Note: the PDK is modified. The flow below ran on IHP SG13G2 with a modified .lib file, in which the cells' delays, pin capacitances and power were randomly rescaled. The results are therefore not those of the original IHP SG13G2. The other PDK files (.lef, .gds, wire RC) are unchanged.

## config.mk

```make
export PLATFORM = ihp-sg13g2
export DESIGN_NAME = nx_egress_scheduler
export DESIGN_NICKNAME = d
export VERILOG_FILES = /design/src/rtl/nx_pkg.sv /design/src/rtl/nx_stream_reg.sv /design/src/rtl/nx_egress_scheduler.sv
export SDC_FILE = /design/constraint.sdc
export NUM_CORES = 1
export LEC_CHECK = 0
export BUFFER_PORTS_ARGS = -buffer_cell sg13g2_buf_2
export CORE_UTILIZATION = 53
export DETAILED_ROUTE_END_ITERATION = 12
export LIB_FILES = /design/modified/sg13g2_stdcell_typ_1p20V_25C.lib
export PLACE_DENSITY_LB_ADDON = 0.08
export SLEW_MARGIN = 20
export SYNTH_ARGS = -nofsm -noshare
export SYNTH_HDL_FRONTEND = slang
export SYNTH_SLANG_ARGS = --single-unit
```

## constraint.sdc

```tcl
create_clock -name clk_i -period 2.6 [get_ports clk_i]
set_input_delay 0.52 -clock clk_i [delete_from_list [all_inputs] [get_ports clk_i]]
set_output_delay 0.52 -clock clk_i [all_outputs]
set_load 0.05 [all_outputs]
```

## src/rtl/nx_pkg.sv

```systemverilog
// rtl/nx_pkg.sv - shared types for the node egress path
//
// Purpose: source identifiers used by the egress scheduler and its output slice.
package nx_pkg;

    typedef enum logic {
        SRC_BYPASS   = 1'b0,
        SRC_INTERNAL = 1'b1
    } nx_egress_src_t;

    localparam int NX_STAT_WIDTH = 32;

endpackage

```

## src/rtl/nx_stream_reg.sv

```systemverilog
// rtl/nx_stream_reg.sv - single-entry valid/ready register slice carrying data and source
//
// Purpose: registers one beat plus its source tag; accepts a new beat whenever it is
// empty or its current beat leaves in the same cycle, so one beat/cycle is sustained.
// Ports:
//   clk_i, rst_i                clock, synchronous active-high reset
//   in_data_i/in_src_i          incoming beat and its source
//   in_valid_i/in_ready_o       incoming handshake (in_ready_o is the can-load condition)
//   out_data_o/out_src_o        held beat and source
//   out_valid_o/out_ready_i     outgoing handshake
module nx_stream_reg
    import nx_pkg::*;
#(
    parameter int WIDTH = 32
) (
    input  logic             clk_i,
    input  logic             rst_i,
    input  logic [WIDTH-1:0] in_data_i,
    input  nx_egress_src_t   in_src_i,
    input  logic             in_valid_i,
    output logic             in_ready_o,
    output logic [WIDTH-1:0] out_data_o,
    output nx_egress_src_t   out_src_o,
    output logic             out_valid_o,
    input  logic             out_ready_i
);

    logic [WIDTH-1:0] data_q, data_d;
    nx_egress_src_t   src_q, src_d;
    logic             valid_q, valid_d;

    assign in_ready_o = !valid_q || out_ready_i;

    always_comb begin
        data_d  = data_q;
        src_d   = src_q;
        valid_d = valid_q;
        if (in_ready_o) begin
            // Either empty or draining this cycle: take whatever is offered.
            valid_d = in_valid_i;
            if (in_valid_i) begin
                data_d = in_data_i;
                src_d  = in_src_i;
            end
        end
    end

    always_ff @(posedge clk_i) begin
        if (rst_i) begin
            data_q  <= '0;
            src_q   <= SRC_BYPASS;
            valid_q <= 1'b0;
        end else begin
            data_q  <= data_d;
            src_q   <= src_d;
            valid_q <= valid_d;
        end
    end

    assign out_data_o  = data_q;
    assign out_src_o   = src_q;
    assign out_valid_o = valid_q;

endmodule

```

## src/rtl/nx_egress_scheduler.sv

```systemverilog
// rtl/nx_egress_scheduler.sv - weighted round-robin egress scheduler for bypass and internal traffic
//
// Purpose: merges bypass and internal message streams onto one registered output.
// While both sources wait, the current source keeps the grant for at most
// max(weight,1) consecutive beats before the other source takes over.
// Ports:
//   clk_i, rst_i                          clock, synchronous active-high reset
//   byp_data_i/byp_valid_i/byp_ready_o    bypass stream in
//   int_data_i/int_valid_i/int_ready_o    internal stream in
//   cfg_byp_weight_i/cfg_int_weight_i     burst limits (0 behaves as 1)
//   out_data_o/out_src_o/out_valid_o/out_ready_i  registered output stream
//   idle_o                                nothing held and nothing offered
// Optional (NX_EGRESS_SCHED_STATS_EN): stat_clear_i, stat_byp_o, stat_int_o
//   per-source accepted-beat counters.
module nx_egress_scheduler
    import nx_pkg::*;
#(
    parameter int STREAM_WIDTH = 32,
    parameter int WEIGHT_WIDTH = 4
) (
    input  logic                    clk_i,
    input  logic                    rst_i,
    input  logic [STREAM_WIDTH-1:0] byp_data_i,
    input  logic                    byp_valid_i,
    output logic                    byp_ready_o,
    input  logic [STREAM_WIDTH-1:0] int_data_i,
    input  logic                    int_valid_i,
    output logic                    int_ready_o,
    input  logic [WEIGHT_WIDTH-1:0] cfg_byp_weight_i,
    input  logic [WEIGHT_WIDTH-1:0] cfg_int_weight_i,
    output logic [STREAM_WIDTH-1:0] out_data_o,
    output logic                    out_src_o,
    output logic                    out_valid_o,
    input  logic                    out_ready_i,
`ifdef NX_EGRESS_SCHED_STATS_EN
    input  logic                    stat_clear_i,
    output logic [NX_STAT_WIDTH-1:0] stat_byp_o,
    output logic [NX_STAT_WIDTH-1:0] stat_int_o,
`endif
    output logic                    idle_o
);

    localparam logic [WEIGHT_WIDTH-1:0] CNT_MAX = '1;
    localparam logic [WEIGHT_WIDTH-1:0] CNT_ONE = WEIGHT_WIDTH'(1);

    nx_egress_src_t          cur_src_q, cur_src_d;
    logic [WEIGHT_WIDTH-1:0] count_q, count_d;

    logic [WEIGHT_WIDTH-1:0] eff_byp_w, eff_int_w, cur_w;
    nx_egress_src_t          sel_src, other_src;
    logic                    can_load, grant_ok, xfer;
    logic [STREAM_WIDTH-1:0] sel_data;
    nx_egress_src_t          out_src_e;

    assign eff_byp_w = (cfg_byp_weight_i == '0) ? CNT_ONE : cfg_byp_weight_i;
    assign eff_int_w = (cfg_int_weight_i == '0) ? CNT_ONE : cfg_int_weight_i;
    assign cur_w     = (cur_src_q == SRC_BYPASS) ? eff_byp_w : eff_int_w;
    assign other_src = (cur_src_q == SRC_BYPASS) ? SRC_INTERNAL : SRC_BYPASS;

    always_comb begin
        sel_src = cur_src_q;
        if (byp_valid_i && int_valid_i) begin
            sel_src = (count_q < cur_w) ? cur_src_q : other_src;
        end else if (byp_valid_i) begin
            sel_src = SRC_BYPASS;
        end else if (int_valid_i) begin
            sel_src = SRC_INTERNAL;
        end
    end

    // Readies are held low in reset so nothing is consumed that would be dropped.
    assign grant_ok    = can_load && !rst_i;
    assign byp_ready_o = grant_ok && byp_valid_i && (sel_src == SRC_BYPASS);
    assign int_ready_o = grant_ok && int_valid_i && (sel_src == SRC_INTERNAL);
    assign xfer        = byp_ready_o || int_ready_o;
    assign sel_data    = (sel_src == SRC_INTERNAL) ? int_data_i : byp_data_i;

    always_comb begin
        cur_src_d = cur_src_q;
        count_d   = count_q;
        if (xfer) begin
            if (sel_src == cur_src_q) begin
                count_d = (count_q == CNT_MAX) ? CNT_MAX : count_q + CNT_ONE;
            end else begin
                cur_src_d = sel_src;
                count_d   = CNT_ONE;
            end
        end
    end

    always_ff @(posedge clk_i) begin
        if (rst_i) begin
            cur_src_q <= SRC_BYPASS;
            count_q   <= '0;
        end else begin
            cur_src_q <= cur_src_d;
            count_q   <= count_d;
        end
    end

    nx_stream_reg #(
        .WIDTH (STREAM_WIDTH)
    ) u_out_reg (
        .clk_i       (clk_i),
        .rst_i       (rst_i),
        .in_data_i   (sel_data),
        .in_src_i    (sel_src),
        .in_valid_i  (xfer),
        .in_ready_o  (can_load),
        .out_data_o  (out_data_o),
        .out_src_o   (out_src_e),
        .out_valid_o (out_valid_o),
        .out_ready_i (out_ready_i)
    );

    assign out_src_o = out_src_e;
    assign idle_o    = !out_valid_o && !byp_valid_i && !int_valid_i;

`ifdef NX_EGRESS_SCHED_STATS_EN
    logic [NX_STAT_WIDTH-1:0] stat_byp_q, stat_byp_d;
    logic [NX_STAT_WIDTH-1:0] stat_int_q, stat_int_d;

    // Clear wins over a same-cycle increment.
    always_comb begin
        stat_byp_d = stat_byp_q + NX_STAT_WIDTH'(byp_ready_o);
        stat_int_d = stat_int_q + NX_STAT_WIDTH'(int_ready_o);
        if (stat_clear_i) begin
            stat_byp_d = '0;
            stat_int_d = '0;
        end
    end

    always_ff @(posedge clk_i) begin
        if (rst_i) begin
            stat_byp_q <= '0;
            stat_int_q <= '0;
        end else begin
            stat_byp_q <= stat_byp_d;
            stat_int_q <= stat_int_d;
        end
    end

    assign stat_byp_o = stat_byp_q;
    assign stat_int_o = stat_int_q;
`endif

endmodule
```

## ihp-sg13g2_excerpts/config.mk

```make
# Some lines of ihp-sg13g2/config.mk
# The design's config.mk overrides what is set with ?=.
export DONT_USE_CELLS += \
sg13g2_lgcp_1 \
sg13g2_sighold \
sg13g2_slgcp_1 \
sg13g2_dfrbp_2
export CORE_MARGIN ?= 17.5
export PLACE_DENSITY ?= 0.65
export MIN_ROUTING_LAYER    ?= Metal2
export MAX_ROUTING_LAYER    ?= Metal5
```

## ihp-sg13g2_excerpts/tech.lef

```lef
# Some lines of ihp-sg13g2/lef/sg13g2_tech.lef
LAYER Metal2
  TYPE ROUTING ;
  DIRECTION VERTICAL ;
  PITCH 0.48 ;
  WIDTH 0.20 ;
END Metal2
LAYER Metal3
  TYPE ROUTING ;
  DIRECTION HORIZONTAL ;
  PITCH 0.42 ;
  WIDTH 0.20 ;
END Metal3
LAYER Metal4
  TYPE ROUTING ;
  DIRECTION VERTICAL ;
  PITCH 0.48 ;
  WIDTH 0.20 ;
END Metal4
LAYER Metal5
  TYPE ROUTING ;
  DIRECTION HORIZONTAL ;
  PITCH 0.42 ;
  WIDTH 0.20 ;
END Metal5
# Some lines of ihp-sg13g2/lef/sg13g2_stdcell.lef
SITE CoreSite
  CLASS CORE ;
  SIZE 0.48 BY 3.78 ;
END CoreSite
```

## ihp-sg13g2_excerpts/setRC.tcl

```tcl
# Some lines of ihp-sg13g2/setRC.tcl
# Resistance in kohm and capacitance in pF, per um of wire. Final timing uses extracted values instead.
set_layer_rc -layer Metal2 -resistance 2.53519E-03 -capacitance 1.69121E-04
set_layer_rc -layer Metal3 -resistance 1.54329E-03 -capacitance 1.82832E-04
set_layer_rc -layer Metal4 -resistance 6.31424E-04 -capacitance 1.66454E-04
set_layer_rc -layer Metal5 -resistance 6.84051E-04 -capacitance 8.57431E-05
set_wire_rc -signal -resistance 2.07259E-03 -capacitance 1.73072E-04
set_wire_rc -clock -resistance 2.48603E-03 -capacitance 1.44812E-04
```

## ihp-sg13g2_excerpts/modified/cells.lib

```liberty
/* modified .lib: these are not the original PDK's values */
/* An excerpt, not the whole library; the values are the modified ones that the flow read. It holds,
   for a selection of cell families, the type with the most total area after synthesis (run 1). Some
   cells of the worst setup path after layout (run 1) are included. Some of that path's arcs have
   their delay table, with only the index points near the path's slews and loads. Of an arc's
   conditions, only those that set its delay on the path are kept. Further tables are examples, with
   their first few index points only. Other cells, attributes and tables are omitted. */
/* /design/modified/sg13g2_stdcell_typ_1p20V_25C.lib (modified) */
library (sg13g2_stdcell_typ_1p20V_25C) {
  delay_model : table_lookup;
  capacitive_load_unit (1,pf);
  leakage_power_unit : "1pW";
  time_unit : "1ns";
  voltage_unit : "1V";
  nom_voltage : 1.2;
  power_lut_template (POWER_7x7ds1) {
    variable_1 : input_transition_time;
    variable_2 : total_output_net_capacitance;
  }
  lu_table_template (TIMING_DELAY_7x7ds1) {
    variable_1 : input_net_transition;
    variable_2 : total_output_net_capacitance;
  }
  power_lut_template (passive_POWER_7x1ds1) {
    variable_1 : input_transition_time;
  }
  cell (sg13g2_a21oi_1) {
    area : 9.072;
    cell_leakage_power : 59.528;
    pin (Y) {
      direction : "output";
      function : "!((A1*A2)+B1)";
      timing () {
        related_pin : "A2";
        timing_sense : negative_unate;
        timing_type : combinational;
        cell_fall (TIMING_DELAY_7x7ds1) {
          index_1 ("0.0186, 0.0966");
          index_2 ("0.001, 0.0234");
          values ( \
            "0.0511599, 0.161744", \
            "0.0848545, 0.205432" \
          );
        }
      }
      internal_power () {
        related_pin : "B1";
        rise_power (POWER_7x7ds1) {
          index_1 ("0.0186, 0.0966");
          index_2 ("0.001, 0.0234, 0.039");
          values ( \
            "0.00145515, 0.00174549, 0.00171871", \
            "0.00141658, 0.00158401, 0.00161517" \
          );
        }
      }
    }
    pin (A1) {
      direction : "input";
      capacitance : 0.00313448;
    }
    pin (A2) {
      direction : "input";
      capacitance : 0.00317147;
    }
    pin (B1) {
      direction : "input";
      capacitance : 0.00299342;
    }
  }
  cell (sg13g2_a21oi_2) {
    area : 14.5152;
    pin (Y) {
      direction : "output";
      function : "!((A1*A2)+B1)";
      timing () {
        related_pin : "A1";
        timing_sense : negative_unate;
        timing_type : combinational;
        cell_rise (TIMING_DELAY_7x7ds1) {
          index_1 ("0.0966, 0.174");
          index_2 ("0.001, 0.0468");
          values ( \
            "0.0787385, 0.246745", \
            "0.0938803, 0.278485" \
          );
        }
      }
    }
    pin (A1) {
      direction : "input";
      capacitance : 0.00604556;
    }
    pin (A2) {
      direction : "input";
      capacitance : 0.00632349;
    }
    pin (B1) {
      direction : "input";
      capacitance : 0.00586571;
    }
  }
  cell (sg13g2_and2_1) {
    area : 9.072;
    cell_leakage_power : 82.566;
    pin (X) {
      direction : "output";
      function : "(A*B)";
      timing () {
        related_pin : "A";
        timing_sense : positive_unate;
        timing_type : combinational;
        cell_rise (TIMING_DELAY_7x7ds1) {
          index_1 ("0.0186, 0.0966");
          index_2 ("0.001, 0.0234");
          values ( \
            "0.0543639, 0.110767", \
            "0.0807595, 0.137961" \
          );
        }
      }
    }
    pin (A) {
      direction : "input";
      capacitance : 0.00249171;
    }
    pin (B) {
      direction : "input";
      capacitance : 0.0024854;
    }
  }
  cell (sg13g2_buf_1) {
    area : 7.2576;
    cell_leakage_power : 58.468;
    pin (X) {
      direction : "output";
      function : "A";
    }
    pin (A) {
      direction : "input";
      capacitance : 0.00221812;
    }
  }
  cell (sg13g2_buf_2) {
    area : 9.072;
    pin (X) {
      direction : "output";
      function : "A";
      timing () {
        related_pin : "A";
        timing_sense : positive_unate;
        timing_type : combinational;
        cell_fall (TIMING_DELAY_7x7ds1) {
          index_1 ("0.0186, 0.0966");
          index_2 ("0.001, 0.0468, 0.078");
          values ( \
            "0.0567744, 0.113988, 0.146667", \
            "0.0905157, 0.148939, 0.181696" \
          );
        }
      }
    }
    pin (A) {
      direction : "input";
      capacitance : 0.00256687;
    }
  }
  cell (sg13g2_dfrbpq_1) {
    area : 48.9888;
    cell_leakage_power : 362.466;
    pin (Q) {
      direction : "output";
      function : "IQ";
      timing () {
        related_pin : "CLK";
        timing_sense : non_unate;
        timing_type : rising_edge;
        cell_rise (TIMING_DELAY_7x7ds1) {
          index_1 ("0.0186, 0.0966");
          index_2 ("0.001, 0.0234");
          values ( \
            "0.128176, 0.181676", \
            "0.158984, 0.212956" \
          );
        }
      }
    }
    pin (CLK) {
      direction : "input";
      capacitance : 0.00312974;
      internal_power () {
        rise_power (passive_POWER_7x1ds1) {
          index_1 ("0.0186, 0.0966");
          values ( \
            "0.00706995, 0.00682272" \
          );
        }
      }
    }
    pin (D) {
      direction : "input";
      capacitance : 0.00160417;
    }
    pin (RESET_B) {
      direction : "input";
      capacitance : 0.00574793;
    }
    ff (IQ,IQN) {
      clear : "RESET_B'";
      clocked_on : "CLK";
      next_state : "D";
    }
  }
  cell (sg13g2_inv_1) {
    area : 5.4432;
    cell_leakage_power : 40.322;
    pin (Y) {
      direction : "output";
      function : "!(A)";
      timing () {
        related_pin : "A";
        timing_sense : negative_unate;
        timing_type : combinational;
        cell_rise (TIMING_DELAY_7x7ds1) {
          index_1 ("0.0186, 0.0966");
          index_2 ("0.001, 0.0234, 0.039");
          values ( \
            "0.0152179, 0.0628237, 0.0948214", \
            "0.0294767, 0.0942605, 0.127533" \
          );
        }
      }
    }
    pin (A) {
      direction : "input";
      capacitance : 0.00286745;
    }
  }
  cell (sg13g2_mux2_1) {
    area : 18.144;
    cell_leakage_power : 83.7553;
    pin (X) {
      direction : "output";
      function : "(!S*A0)+(S*A1)";
      timing () {
        related_pin : "A0";
        timing_sense : positive_unate;
        timing_type : combinational;
        cell_rise (TIMING_DELAY_7x7ds1) {
          index_1 ("0.0186, 0.0966");
          index_2 ("0.001, 0.0234");
          values ( \
            "0.0528785, 0.100146", \
            "0.0766482, 0.124138" \
          );
        }
      }
    }
    pin (A0) {
      direction : "input";
      capacitance : 0.00336447;
    }
    pin (A1) {
      direction : "input";
      capacitance : 0.00349038;
    }
    pin (S) {
      direction : "input";
      capacitance : 0.00611088;
    }
  }
  cell (sg13g2_nand2b_2) {
    area : 14.5152;
    pin (Y) {
      direction : "output";
      function : "!(!A_N*B)";
      timing () {
        related_pin : "B";
        timing_sense : negative_unate;
        timing_type : combinational;
        cell_fall (TIMING_DELAY_7x7ds1) {
          index_1 ("0.0186, 0.0966");
          index_2 ("0.001, 0.0468");
          values ( \
            "0.0340957, 0.160079", \
            "0.0602, 0.211266" \
          );
        }
      }
    }
    pin (A_N) {
      direction : "input";
      capacitance : 0.00197971;
    }
    pin (B) {
      direction : "input";
      capacitance : 0.00505409;
    }
  }
  cell (sg13g2_nand3_1) {
    area : 9.072;
    cell_leakage_power : 32.2584;
    pin (Y) {
      direction : "output";
      function : "!(A*B*C)";
    }
    pin (A) {
      direction : "input";
      capacitance : 0.00259179;
    }
    pin (B) {
      direction : "input";
      capacitance : 0.00270854;
    }
    pin (C) {
      direction : "input";
      capacitance : 0.00268125;
    }
  }
  cell (sg13g2_nor3_1) {
    area : 9.072;
    cell_leakage_power : 37.0828;
    pin (Y) {
      direction : "output";
      function : "!(A+B+C)";
      timing () {
        related_pin : "A";
        timing_sense : negative_unate;
        timing_type : combinational;
        cell_rise (TIMING_DELAY_7x7ds1) {
          index_1 ("0.0186, 0.0966");
          index_2 ("0.001, 0.0234");
          values ( \
            "0.0905846, 0.32521", \
            "0.120761, 0.357521" \
          );
        }
      }
    }
    pin (A) {
      direction : "input";
      capacitance : 0.00267977;
    }
    pin (B) {
      direction : "input";
      capacitance : 0.00268981;
    }
    pin (C) {
      direction : "input";
      capacitance : 0.0025799;
    }
  }
  cell (sg13g2_o21ai_1) {
    area : 9.072;
    cell_leakage_power : 84.8488;
    pin (Y) {
      direction : "output";
      function : "!((A1+A2)*B1)";
      timing () {
        related_pin : "A1";
        timing_sense : negative_unate;
        timing_type : combinational;
        cell_rise (TIMING_DELAY_7x7ds1) {
          index_1 ("0.0186, 0.0966, 0.174");
          index_2 ("0.001, 0.0234");
          values ( \
            "0.0541416, 0.181138", \
            "0.0772321, 0.207386", \
            "0.092246, 0.22985" \
          );
        }
      }
      internal_power () {
        related_pin : "B1";
        rise_power (POWER_7x7ds1) {
          index_1 ("0.0186, 0.0966, 0.174");
          index_2 ("0.001, 0.0234");
          values ( \
            "0.0012083, 0.00157471", \
            "0.00109887, 0.00140631", \
            "0.00120466, 0.00130311" \
          );
        }
      }
    }
    pin (A1) {
      direction : "input";
      capacitance : 0.00276467;
    }
    pin (A2) {
      direction : "input";
      capacitance : 0.00273929;
    }
    pin (B1) {
      direction : "input";
      capacitance : 0.0026319;
    }
  }
  cell (sg13g2_or3_1) {
    area : 12.7008;
    cell_leakage_power : 43.8923;
    pin (X) {
      direction : "output";
      function : "(A+B+C)";
      timing () {
        related_pin : "A";
        timing_sense : positive_unate;
        timing_type : combinational;
        cell_fall (TIMING_DELAY_7x7ds1) {
          index_1 ("0.0186, 0.0966, 0.174");
          index_2 ("0.001, 0.0234, 0.039");
          values ( \
            "0.138284, 0.216225, 0.255613", \
            "0.166372, 0.244475, 0.284234", \
            "0.18598, 0.265313, 0.305113" \
          );
        }
      }
    }
    pin (A) {
      direction : "input";
      capacitance : 0.00326873;
    }
    pin (B) {
      direction : "input";
      capacitance : 0.00318481;
    }
    pin (C) {
      direction : "input";
      capacitance : 0.00302788;
    }
  }
  cell (sg13g2_tiehi) {
    area : 7.2576;
    cell_leakage_power : 29.6137;
    pin (L_HI) {
      direction : "output";
      function : "1";
    }
  }
  cell (sg13g2_xnor2_1) {
    area : 14.5152;
    cell_leakage_power : 120.756;
    pin (Y) {
      direction : "output";
      function : "!(A^B)";
      timing () {
        related_pin : "B";
        timing_sense : positive_unate;
        timing_type : combinational;
        when : "A";
        cell_rise (TIMING_DELAY_7x7ds1) {
          index_1 ("0.0966, 0.174");
          index_2 ("0.001, 0.0234, 0.039");
          values ( \
            "0.105348, 0.177095, 0.222461", \
            "0.127763, 0.200449, 0.246033" \
          );
        }
      }
    }
    pin (A) {
      direction : "input";
      capacitance : 0.00674615;
    }
    pin (B) {
      direction : "input";
      capacitance : 0.00610597;
    }
  }
}
```

The following results are with the modified .lib, not the original.
Word level (Yosys, flattened, before mapping). Index checks and enable logic that the tools add are counted.

Multiplexer cells: 11. Equality and inequality tests: 2. Bitwise gates (word level): 2. Reductions and logical operators: 18. Add/subtract/negate cells: 1. $lt $le $gt $ge: 1.

Operator list (number): $mux 32 (1); $mux 4 (5); $logic_and 1x1->1 (8); $logic_not 4->1 (2); $mux 1 (5); $add 4x1->4 const B (1); $eq 4x4->1 const B (1); $logic_not 1->1 (4); $lt 4x4->1 (1); $reduce_and 2->1 (2); $logic_or 1x1->1 (2); $not 1->1 (2); $eq 1x1->1 (1).

Word-level logic and storage cells: 40. Input port bits: 77. Output and inout port bits: 37. Register bits after elaboration: 39.

Longest topological paths before layout. Gate-level depths: netlist (run 1).

Depth in word-level cells: 10. Depth in mapped cells: 11. Gate-level depth less buffers: 7.

Cells and area by module. Synthesis (run 1) repeated with hierarchy kept, for this count alone.

Cells, all modules: 274. Area total of the unflattened synthesis: 4891.5 µm².

By module, submodules not included: nx_stream_reg (sequential area each 1665.6 µm², instances 1, area an instance 3149.8 µm², cells an instance 150); nx_egress_scheduler (sequential area each 244.9 µm², instances 1, area an instance 1741.7 µm², cells an instance 124).

Worst setup path after synthesis (run 1). Ideal clock, no wire load.

Kind: in2out. From: input port cfg_byp_weight_i[3]. To: output port int_ready_o. Path buffers: 1. Stages: 8. Data arrival time: 1.720 ns. Setup slack: 0.360 ns. Required time: 2.080 ns. Cells stage by stage: or3_1 > a221oi_1 > nand2b_1 > nand2b_2 > buf_4 > a21oi_2 > xnor2_1 > a21oi_1.

Longest elaborated chain between the ends: 7.

Ends and longest elaborated chain: start, declared (RTL line nx_egress_scheduler.sv:29) `input logic [WEIGHT_WIDTH-1:0] cfg_byp_weight_i,`; $logic_not 4->1 (RTL line nx_egress_scheduler.sv:55) `assign eff_byp_w = (cfg_byp_weight_i == '0) ? CNT_ONE : cfg_byp_weight_i;`; $mux 4 (*) (RTL line nx_egress_scheduler.sv:55); $mux 4 (*) (RTL line nx_egress_scheduler.sv:57) `assign cur_w = (cur_src_q == SRC_BYPASS) ? eff_byp_w : eff_int_w;`; $lt 4x4->1 (*) (RTL line nx_egress_scheduler.sv:63) `sel_src = (count_q < cur_w) ? cur_src_q : other_src;`; $mux 1 (*) (RTL line nx_egress_scheduler.sv:63); $mux 1 (*) (RTL line nx_egress_scheduler.sv:62) `if (byp_valid_i && int_valid_i) begin`; $logic_and 1x1->1 (*) (RTL line nx_egress_scheduler.sv:74) `assign int_ready_o = grant_ok && int_valid_i && (sel_src == SRC_INTERNAL);`; end, declared (RTL line nx_egress_scheduler.sv:28) `output logic int_ready_o,`.

Mark *: on every way between the ends. The rest lies on a longest branch, timed or not.

Worst setup path after layout (run 1). Same ends and word-level chain as after synthesis.

Cells and area after synthesis (run 1), for the excerpt's cell types.
Instances and area: dfrbpq_1 (number 39, area 1910.6 µm²); o21ai_1 (number 133, area 1206.6 µm²); a21oi_1 (number 108, area 979.8 µm²); nor3_1 (number 37, area 335.7 µm²); nand3_1 (number 34, area 308.4 µm²); buf_1 (number 42, area 304.8 µm²); inv_1 (number 38, area 206.8 µm²); buf_2 (number 10, area 90.7 µm²); a21oi_2 (number 3, area 43.5 µm²); mux2_1 (number 2, area 36.3 µm²); and2_1 (number 3, area 27.2 µm²); or3_1 (number 2, area 25.4 µm²); nand2b_2 (number 1, area 14.5 µm²); xnor2_1 (number 1, area 14.5 µm²); tiehi (number 1, area 7.3 µm²); types not in the excerpt (17) (number 94, area 938.0 µm²); all cells (number 548, area 6450.1 µm²).

Slew, load and delay along the final worst setup path (run 1). With extracted wires. A load is pins plus wire; the timer also models wire resistance, so a delay can differ from the table's value at that load.

Kind: in2out. Arrival at the input port: 0.5200 ns.

Arc by arc: buf_2 (arc A -> X, edges fall -> fall, input wire delay 0.0000 ns, input transition 0.0001 ns, output load 0.0123 pF, cell delay 0.0627 ns, arrival at the output 0.5828 ns); or3_1 (arc A -> X, edges fall -> fall, input wire delay 0.0000 ns, input transition 0.0283 ns, output load 0.0109 pF, cell delay 0.1762 ns, arrival at the output 0.7590 ns); a221oi_1 (arc A2 -> Y, edges fall -> rise, input wire delay 0.0001 ns, input transition 0.0590 ns, output load 0.0065 pF, cell delay 0.2146 ns, arrival at the output 0.9737 ns); nand2b_1 (arc A_N -> Y, edges rise -> rise, input wire delay 0.0001 ns, input transition 0.1717 ns, output load 0.0099 pF, cell delay 0.1640 ns, arrival at the output 1.1377 ns); nand2b_2 (arc B -> Y, edges rise -> fall, input wire delay 0.0001 ns, input transition 0.0783 ns, output load 0.0296 pF, cell delay 0.1445 ns, arrival at the output 1.2823 ns); a21oi_2 (arc A1 -> Y, edges fall -> rise, input wire delay 0.0002 ns, input transition 0.1311 ns, output load 0.0154 pF, cell delay 0.1404 ns, arrival at the output 1.4230 ns); xnor2_1 (arc B -> Y, edges rise -> rise, input wire delay 0.0002 ns, input transition 0.1241 ns, output load 0.0043 pF, cell delay 0.1240 ns, arrival at the output 1.5471 ns); a21oi_1 (arc A2 -> Y, edges rise -> fall, input wire delay 0.0000 ns, input transition 0.0847 ns, output load 0.0037 pF, cell delay 0.0939 ns, arrival at the output 1.6411 ns); buf_2 (arc A -> X, edges fall -> fall, input wire delay 0.0000 ns, input transition 0.0559 ns, output load 0.0529 pF, cell delay 0.1364 ns, arrival at the output 1.7775 ns).

Data arrival time: 1.7786 ns. Required time: 2.0800 ns. Setup slack: 0.3014 ns.

The following results are with the modified .lib, not the original.
==> metrics.yaml, run 1 <==
status: "finished, final reports clean"
wl_per_cell_um: 23.6
insertedDiodeCount: 0
syn_area_mm2: 0.00645
grt_pass1_wl_um: 27100
ctsLongestPathBuffers: 2
gp_congestion: 0.528
rows: 28
antenna_left: 0
drt_iter0_drc: 413
power_frac_seq_pct: 44.1
synth_ff_type: "dfrbpq_1"
yosysMostFrequentCell: "o21ai_1"
cts_setup_buffers: 0
internal_power_uw: 824
cp_top_family: "simple AND/OR/NAND/NOR gates"
layout.nets: 794
synthCells: 548
p_per_area_mw_per_mm2: 171
p_comb_share_pct: 34.8
io_buffers: 113
leakagePower_uw: 0.142
ctsResizeCount: 0
die_area_mm2: 0.0211
n_tap_cell: 0
grt_overflow: 0
maxSlewViolCount: 0
ys_ff_latch: 39
cts.clk_slew.worst_paths_ns: 0.04
drv_fanout: 0
yosysWarnings: 1
crit_chain: "buf_2, or3_1, a221oi_1, nand2b_1, nand2b_2, a21oi_2, xnor2_1, a21oi_1, buf_2"
first_pass_iters: 5
hp-class: "flop to flop"
crit_buf_inv: 2
grt_pass1_vias: 4331
die_y_um: 145
yosys-top-cells-count: "o21ai_1, a21oi_1, nor2_1"
cp.required_ns: 2.08
setup_viol: 0
ys_seq_area_share_pct: 29.6
critPathCaptureType: "output port"
worst_slew_pin_slew_ns: 0.585
cp_max_fo: 6
start_util_pct: 55.4
io_pins: 114
yosysTopAreaCellShare_pct: 29.6
rsz0062_at_grt: "false"
cts_inserted_buffers: 9
path_common_cell: "buf_2"
critPathKind: "primary input to output port"
cts.sinks: 39
cts_htree_levels: 3
vias_per_cell: 6.18
max_stage_delay_ns: 0.21
synthToLayoutAreaGrowth_pct: 21.2
max_freq_mhz: 435
grt_antenna_before_repair: 0
switching_power_uw: 511
period_share_pct: 88.4
cts_tree: "done"
num_vias: 4425
p_clk_share_pct: 21.1
wl_um: 16900
fin_setup_tns_ns: 0
worst_slew_margin_rel_pct: 76.7
cts_hold_buf: 0
max_cap_viol_count: 0
critPathLaunchType: "primary input"
slowest_stage: "a221oi_1"
synth_area_leaders: "dfrbpq_1, o21ai_1, a21oi_1"
fin_skew_ns: 0.00565
final_cell_area_mm2: 0.00782
die_x_um: 145
ir_drop_mv: 2.77
globalRouteTotalUtil_pct: 10.9
swShare_pct: 38.3
drc: 0
hold_viol: 0
grt_start_max_net_pins: 9
worstPathArrival_ns: 1.78
post_synth.cell_area_avg_um2: 11.8
core_mm2: 0.0116
placedInstanceArea_mm2: 0.00767
hpwl_um: 13500
r2r_slack_ns: 0.60
layout-drive-gt1-share_pct: 17.9
synth_top_cell_by_area: "dfrbpq_1"
synth_cell_types: 32
clk_latency_ns: 0.21
finalCriticalPeriod_ns: 2.30
clock-root-buffer: "buf_4"
[tightest hold or removal path: cells and delay by family (launching register included)]
family	cells	cell delay, ns
AOI/OAI and AO/OA	1	0.05
and+or+nand+nor	1	0.04
DFF	1	0.15
[cells in the final DEF (no fill, tap or decap), types with 2 or more instances in the layout]
master / synthesis / routed
o21ai_1: 133 / 133
buf_2: 10 / 113
a21oi_1: 108 / 108
buf_1: 42 / 65
nor2_1: 43 / 43
dfrbpq_1: 39 / 39
tiehi: 1 / 39
inv_1: 38 / 38
nor3_1: 37 / 37
nand3_1: 34 / 34
nand2_1: 12 / 12
buf_4: 1 / 10
nand2b_1: 6 / 6
a221oi_1: 6 / 6
a21o_1: 6 / 6
nor2b_1: 5 / 5
a21oi_2: 3 / 3
and2_1: 3 / 3
or3_1: 2 / 2
mux2_1: 2 / 2
a22oi_1: 2 / 2
and3_1: 2 / 2
[per-stage QoR]
step | worst slack (ns) | std cells | total power [uW] | util, % | hold slack, ns
after floorplan | 0.360 | 586 | 901 | - | 0.265
after global placement | 0.371 | 706 | 1040 | 66.0 | 0.263
after detailed placement | 0.321 | 706 | 1050 | 66.0 | 0.253
after CTS | 0.308 | 716 | 1340 | 67.2 | 0.267
after global routing | 0.128 | 716 | 1430 | 67.2 | 0.299
final | 0.301 | 716 | 1330 | 67.2 | 0.268
[sequential cells by signal, indices dropped and copies added (netlist names)]
name,cells
count_q,4
u_out_reg.out_src_o,1
u_out_reg.out_data_o,32
u_out_reg.out_valid_o,1
cur_src_q,1
[power by group through the flow]
stage / registers (uW) / clock network, uW / logic [uW]
4_1_cts: 589 / 294 / 459
2_1_floorplan: 691 / 0 / 210
3_3_place_gp: 593 / 0 / 447
6_report: 589 / 281 / 465
5_1_grt: 594 / 320 / 511
3_5_place_dp: 595 / 0 / 457
[area by class of cell]
| class | count | area (um^2) |
|---|---|---|
| tie | 39 | 283 |
| inverter | 38 | 207 |
| fill | 670 | 3820 |
| timing repair buffer | 178 | 1500 |
| clock buffer | 10 | 145 |
| multi-input combinational | 412 | 3780 |
| sequential | 39 | 1910 |
[routing by layer]
layer | wire (um) | GRT usage (%)
Metal2 | 8420 | 27.9
Metal5 | 11 | 0
Metal3 | 7470 | 16.7
Metal4 | 1020 | 0.349
[cells by family (layout without fill, tap and decap cells)]
kind of cell | after synthesis | after routing | synth area share [%]
buffers and inverters | 96 | 226 | 11.7
AOI/OAI and AO/OA | 258 | 258 | 37.4
muxes | 2 | 2 | 0.563
other | 1 | 39 | 0.113
DFF | 39 | 39 | 29.6
and+or+nand+nor | 151 | 151 | 20.3
xor gates and xnor gates | 1 | 1 | 0.225
[path summary, 6_finish.rpt]
path | start | end | cells past startpoint
worst max-delay path | cfg_byp_weight_i[3] | int_ready_o | 9
worst min-delay path | u_out_reg.out_src_o | u_out_reg.out_src_o | 2
worst max register to register | cur_src_q | u_out_reg.out_data_o[16] | 12
worst min register to register | u_out_reg.out_src_o | u_out_reg.out_src_o | 2
Power figures use the tool's default switching activity.
==> run 2, diff against run 1 <==
PLACE_DENSITY_LB_ADDON = 0.12   (was 0.08)
The following results are with the modified .lib, not the original.
==> run 2 against run 1 <==
Utilization about the same. Sequential share of layout area is essentially flat. Sequential power barely moved. Critical path type unchanged. Fmax fell by 2.5%. Setup slack worse by 0.060 ns. Clock power is essentially flat. Combinational power hardly changed. Global-route usage is 0.21 points higher. Clock-buffer cell count unchanged. Design area about the same. Cell count unchanged. Critical path depth unchanged.
==> metrics.yaml, run 2 (synthesis gave the netlist of run 1 again) <==
status: "finished, final reports clean"
vias_per_cell: 6.32  # +2.2%
ir_drop_mv: 1.84  # -34%
worstPathArrival_ns: 1.84  # +0.06 ns
fin_setup_tns_ns: 0  # unchanged
grt_pass1_wl_um: 27600  # +1.9%
rsz0062_at_grt: "false"
clock-root-buffer: "buf_4"
cp.required_ns: 2.08  # about the same
critPathCaptureType: "output port"
final_cell_area_mm2: 0.00782  # about the same
drt_iter0_drc: 433  # +4.8%
wl_um: 17400  # +2.7%
core_mm2: 0.0116  # unchanged
grt_start_max_net_pins: 9  # unchanged
first_pass_iters: 5  # unchanged
grt_antenna_before_repair: 0  # unchanged
whs_path_depth: 2  # unchanged
max_freq_mhz: 424  # -2.5%
r2r_slack_ns: 0.58  # -0.02 ns
n_tap_cell: 0  # unchanged
clk_latency_ns: 0.21  # about the same
p_per_area_mw_per_mm2: 171  # about the same
insertedDiodeCount: 0  # unchanged
rr_startpoint: "cur_src_q"
cts_hold_buf: 0  # unchanged
worst_slew_pin_slew_ns: 0.345  # -0.240 ns
hpwl_um: 14000  # +3.5%
top_usage_layer: "Metal2"
critPathLaunchType: "primary input"
min_to: "u_out_reg.out_src_o"
leakagePower_uw: 0.146  # +2.3%
wl_per_cell_um: 24.3  # +2.7%
timing.rr.end: "u_out_reg.out_data_o[16]"
final_cell_mix: "o21ai_1, buf_2, a21oi_1"
drc: 0  # unchanged
layout.nets: 794  # unchanged
rr_worst_depth: 11  # -1
ctsLongestPathBuffers: 2  # unchanged
cp_max_fo: 6  # unchanged
cts_inserted_buffers: 9  # unchanged
critPathKind: "primary input to output port"
fin_skew_ns: 0.00656  # +0.000918 ns
cts.clk_slew.worst_paths_ns: 0.04  # about the same
placedInstanceArea_mm2: 0.00768  # about the same
drv_fanout: 0  # unchanged
die_x_um: 145  # unchanged
max_cap_viol_count: 0  # unchanged
cp_top_family: "simple AND/OR/NAND/NOR gates"
die_y_um: 145  # unchanged
grtUsagemetal4_pct: 0.349  # unchanged
setup_ws_ns: 0.242  # -0.0598 ns
metal3_usage_pct: 17.1  # +0.44 points
layout-drive-gt1-share_pct: 18.2  # +0.28 points
die_area_mm2: 0.0211  # unchanged
cts_tree: "done"
finalCriticalPeriod_ns: 2.36  # +0.0598 ns
worst_slew_margin_rel_pct: 86.2  # +9.6 points
crit_chain: "buf_2, or3_1, a221oi_1, nand2b_1, nand2b_2, a21oi_2, xnor2_1, a21oi_1, buf_2"
max_stage_delay_ns: 0.23  # +0.02 ns
grt_overflow: 0  # unchanged
final_common_cell: "o21ai_1"
maxSlewViolCount: 0  # unchanged
crit_buf_inv: 2  # unchanged
hp-class: "flop to flop"
min_from: "u_out_reg.out_src_o"
hold_viol: 0  # unchanged
pre_cts_ws_ns: 0.260  # -0.0609 ns
period_share_pct: 90.7  # +2.3 points
slowest_stage: "a221oi_1"
antenna_left: 0  # unchanged
gp_congestion: 0.538  # +1.9%
grt_pass1_vias: 4317  # -0.32%
largest_reg_flops: 32  # unchanged
use_metal2_pct: 28.3  # +0.37 points
io_buffers: 113  # unchanged
cts_htree_levels: 3  # unchanged
setup_viol: 0  # unchanged
num_vias: 4522  # +2.2%
globalRouteTotalUtil_pct: 11.1  # +0.21 points
ctsResizeCount: 0  # unchanged
finalPower_uw: 1340  # about the same
cts.sinks: 39  # unchanged
io_pins: 114  # unchanged
start_util_pct: 55.4  # unchanged
cts_setup_buffers: 0  # unchanged
path_common_cell: "buf_2"
rows: 28  # unchanged
synthToLayoutAreaGrowth_pct: 21.3  # about the same
-- run 2: worst max-delay path by stage --
stage	endpoint	startpoint	slack, ns	cells past startpoint
after floorplan	int_ready_o	cfg_byp_weight_i[3]	0.36	8
after global placement	int_ready_o	cfg_byp_weight_i[3]	0.36	9
after detailed placement	int_ready_o	cfg_byp_weight_i[3]	0.26	9
after CTS	int_ready_o	cfg_byp_weight_i[3]	0.25	9
after global routing	byp_ready_o	cur_src_q	0.11	8
final	int_ready_o	cfg_byp_weight_i[3]	0.24	9
-- run 2: layout make-up --
cell class / instances / area [um^2]
Multi-Input combinational cell: 412 / 3780
Fill cell: 643 / 3810
Sequential cell: 39 / 1910
Tie cell: 39 / 283
Inverter: 38 / 207
Clock buffer: 10 / 145
Timing Repair Buffer: 178 / 1500
-- run 2: tightest hold or removal path: cells and delay by family, from the launching register on --
kind               cells  cell delay, ns
AOI/OAI and AO/OA      1            0.05
DFF                    1            0.15
and+or+nand+nor        1            0.04
-- run 2: stage by stage --
| step | std cells | hold slack [ns] | utilization, % |
|---|---|---|---|
| after floorplan | 586 | 0.265 | - |
| after global placement | 706 | 0.252 | 66.0 |
| after detailed placement | 706 | 0.257 | 66.0 |
| after CTS | 716 | 0.265 | 67.2 |
| after global routing | 716 | 0.280 | 67.2 |
| final | 716 | 0.261 | 67.2 |
-- run 2: power by group --
| part | switching [uW] | internal [uW] | total [uW] |
|---|---|---|---|
| clock network | 149 | 130 | 279 |
| registers | 22.8 | 567 | 590 |
| logic | 340 | 127 | 467 |
-- run 2: per-layer routing --
layer | vias up | routed length, um
Metal4 | 0 | 1110
Metal2 | 2035 | 8600
Metal1 | 2249 | -
Metal3 | 238 | 7680
Metal5 | - | 0
==> run 3, diff against run 2 <==
==> constraint.sdc (replaced) <==
create_clock -name clk_i -period 2.6 [get_ports clk_i]
set_input_delay 0.52 -clock clk_i [delete_from_list [all_inputs] [get_ports clk_i]]
set_output_delay 0.52 -clock clk_i [all_outputs]
set_load 0.02 [all_outputs]
The following results are with the modified .lib, not the original.
==> run 3 against run 2 <==
Register-to-register slack worse by 0.14 ns. Clock-buffer cell count stayed put. Non-clock buffer count is 3 higher. Combinational power is 15% lower. Sequential power hardly changed. Cell count is 0.42% higher. Largest cell class unchanged. Critical path depth is 1 lower.
==> metrics.yaml, run 3 (synthesis gave the netlist of run 1 again) <==
status: "finished, final reports clean"
globalRouteTotalUtil_pct: 11.1  # -0.014 points
critPathLaunchType: "flop"
cts_setup_buffers: 0  # unchanged
drt_iter0_drc: 450  # +3.9%
grt_overflow: 0  # unchanged
finalCriticalPeriod_ns: 2.42  # +0.0634 ns
max_cap_viol_count: 0  # unchanged
cts_inserted_buffers: 9  # unchanged
fin_skew_ns: 0.00444  # -0.00213 ns
die_y_um: 145  # unchanged
hp-class: "flop to flop"
cp.required_ns: 2.08  # about the same
fin_setup_tns_ns: 0  # unchanged
vias_per_cell: 6.32  # about the same
final_cell_mix: "o21ai_1, buf_2, a21oi_1"
stdcell_count: 719  # +0.42%
num_vias: 4544  # +0.49%
holdWs_ns: 0.262  # +0.000821 ns
seqCellArea_mm2: 0.00191  # unchanged
start_util_pct: 55.4  # unchanged
clock-root-buffer: "buf_4"
multi_input_area_mm2: 0.00378  # unchanged
gp_congestion: 0.543  # +1.1%
grt_pass1_wl_um: 27500  # -0.47%
ctsResizeCount: 0  # unchanged
wl_um: 17400  # about the same
grt_pass1_vias: 4335  # +0.42%
dpl.cell_count: 709  # +0.42%
rsz0062_at_grt: "false"
core_mm2: 0.0116  # unchanged
critPathCaptureType: "output port"
cts_tree: "done"
die_area_mm2: 0.0211  # unchanged
ctsLongestPathBuffers: 2  # unchanged
die_x_um: 145  # unchanged
first_pass_iters: 5  # unchanged
maxSlewViolCount: 0  # unchanged
layout-drive-gt1-share_pct: 18.1  # -0.076 points
whs_path_depth: 2  # unchanged
hold_viol: 0  # unchanged
p_per_area_mw_per_mm2: 163  # -4.8%
antenna_left: 0  # unchanged
fillers: 650  # +1.1%
drc: 0  # unchanged
fin_util_pct: 67.5  # +0.23 points
drv_fanout: 0  # unchanged
n_tap_cell: 0  # unchanged
worst_slew_margin_rel_pct: 79.0  # -7.2 points
final_common_cell: "o21ai_1"
cts.sinks: 39  # unchanged
hpwl_um: 13900  # -0.28%
period_share_pct: 93.1  # +2.4 points
io_buffers: 113  # unchanged
setup_viol: 0  # unchanged
grt_start_max_net_pins: 9  # unchanged
layout.nets: 797  # +0.38%
ir_drop_mv: 2.43  # +32%
cts_hold_buf: 0  # unchanged
clk_latency_ns: 0.21  # about the same
synthToLayoutAreaGrowth_pct: 21.7
cp_max_fo: 8  # +2
largest_reg_flops: 32  # unchanged
critPathKind: "flop to output port"
io_pins: 114  # unchanged
leakagePower_uw: 0.143  # -1.6%
rows: 28  # unchanged
max_freq_mhz: 413  # -2.6%
cts.clk_slew.worst_paths_ns: 0.04  # about the same
worst_slew_pin_slew_ns: 0.527  # +0.182 ns
wl_per_cell_um: 24.2  # -0.48%
insertedDiodeCount: 0  # unchanged
cts_htree_levels: 3  # unchanged
rr_worst_depth: 11  # unchanged
grt_antenna_before_repair: 0  # unchanged
worstPathArrival_ns: 1.90  # +0.06 ns
==> run 3: cell types whose count changed in the layout (fill, tap and decap cells not counted) <==
cell,delta
buf_2,-1
buf_1,+3
buf_4,+1
==> run 3: final cells by class <==
cell class | instances | area share [%]
Clock buffer | 10 | 1.85
Tie cell | 39 | 3.61
Multi-Input combinational cell | 412 | 48.1
Timing Repair Buffer | 181 | 19.5
Inverter | 38 | 2.64
Sequential cell | 39 | 24.3
==> run 3: per-layer routing <==
layer | wire (um) | vias to the layer above | share of wire (%) | GRT usage, %
Metal4 | 1130 | 6 | 6.5 | 0.131
Metal5 | 40 | - | 0.23 | 0
Metal3 | 7610 | 236 | 44 | 16.9
Metal2 | 8600 | 2045 | 49 | 28.7
Metal1 | - | 2257 | - | -
==> run 3: metrics by stage <==
step	setup WS [ns]	total power (uW)	area (um^2)
2_1_floorplan	0.564	832	6730
3_3_place_gp	0.333	972	7700
3_5_place_dp	0.301	987	7700
4_1_cts	0.222	1280	7850
5_1_grt	0.0138	1360	7850
6_report	0.178	1280	7850
==> run 3: worst paths after layout <==
| kind | from | to | slack, ns |
|---|---|---|---|
| hold / removal | u_out_reg.out_src_o | u_out_reg.out_src_o | 0.26 |
| setup / recovery | cur_src_q | byp_ready_o | 0.18 |
| setup reg to reg | cur_src_q | u_out_reg.out_data_o[9] | 0.44 |
| hold reg to reg | u_out_reg.out_src_o | u_out_reg.out_src_o | 0.26 |
==> run 3: power breakdown <==
part / switching (uW) / internal (uW)
sequential: 23.0 / 567
combinational: 271 / 127
clock: 159 / 130
==> run 3: worst max-delay path, cell delays in order (launching register included) <==
cell and delay (ns):
dfrbpq_1 0.22, buf_1 0.18, nor3_1 0.10, a21o_1 0.17, a22oi_1 0.26, nand2b_1 0.17
nand4_1 0.29, nor3_2 0.18, buf_2 0.13
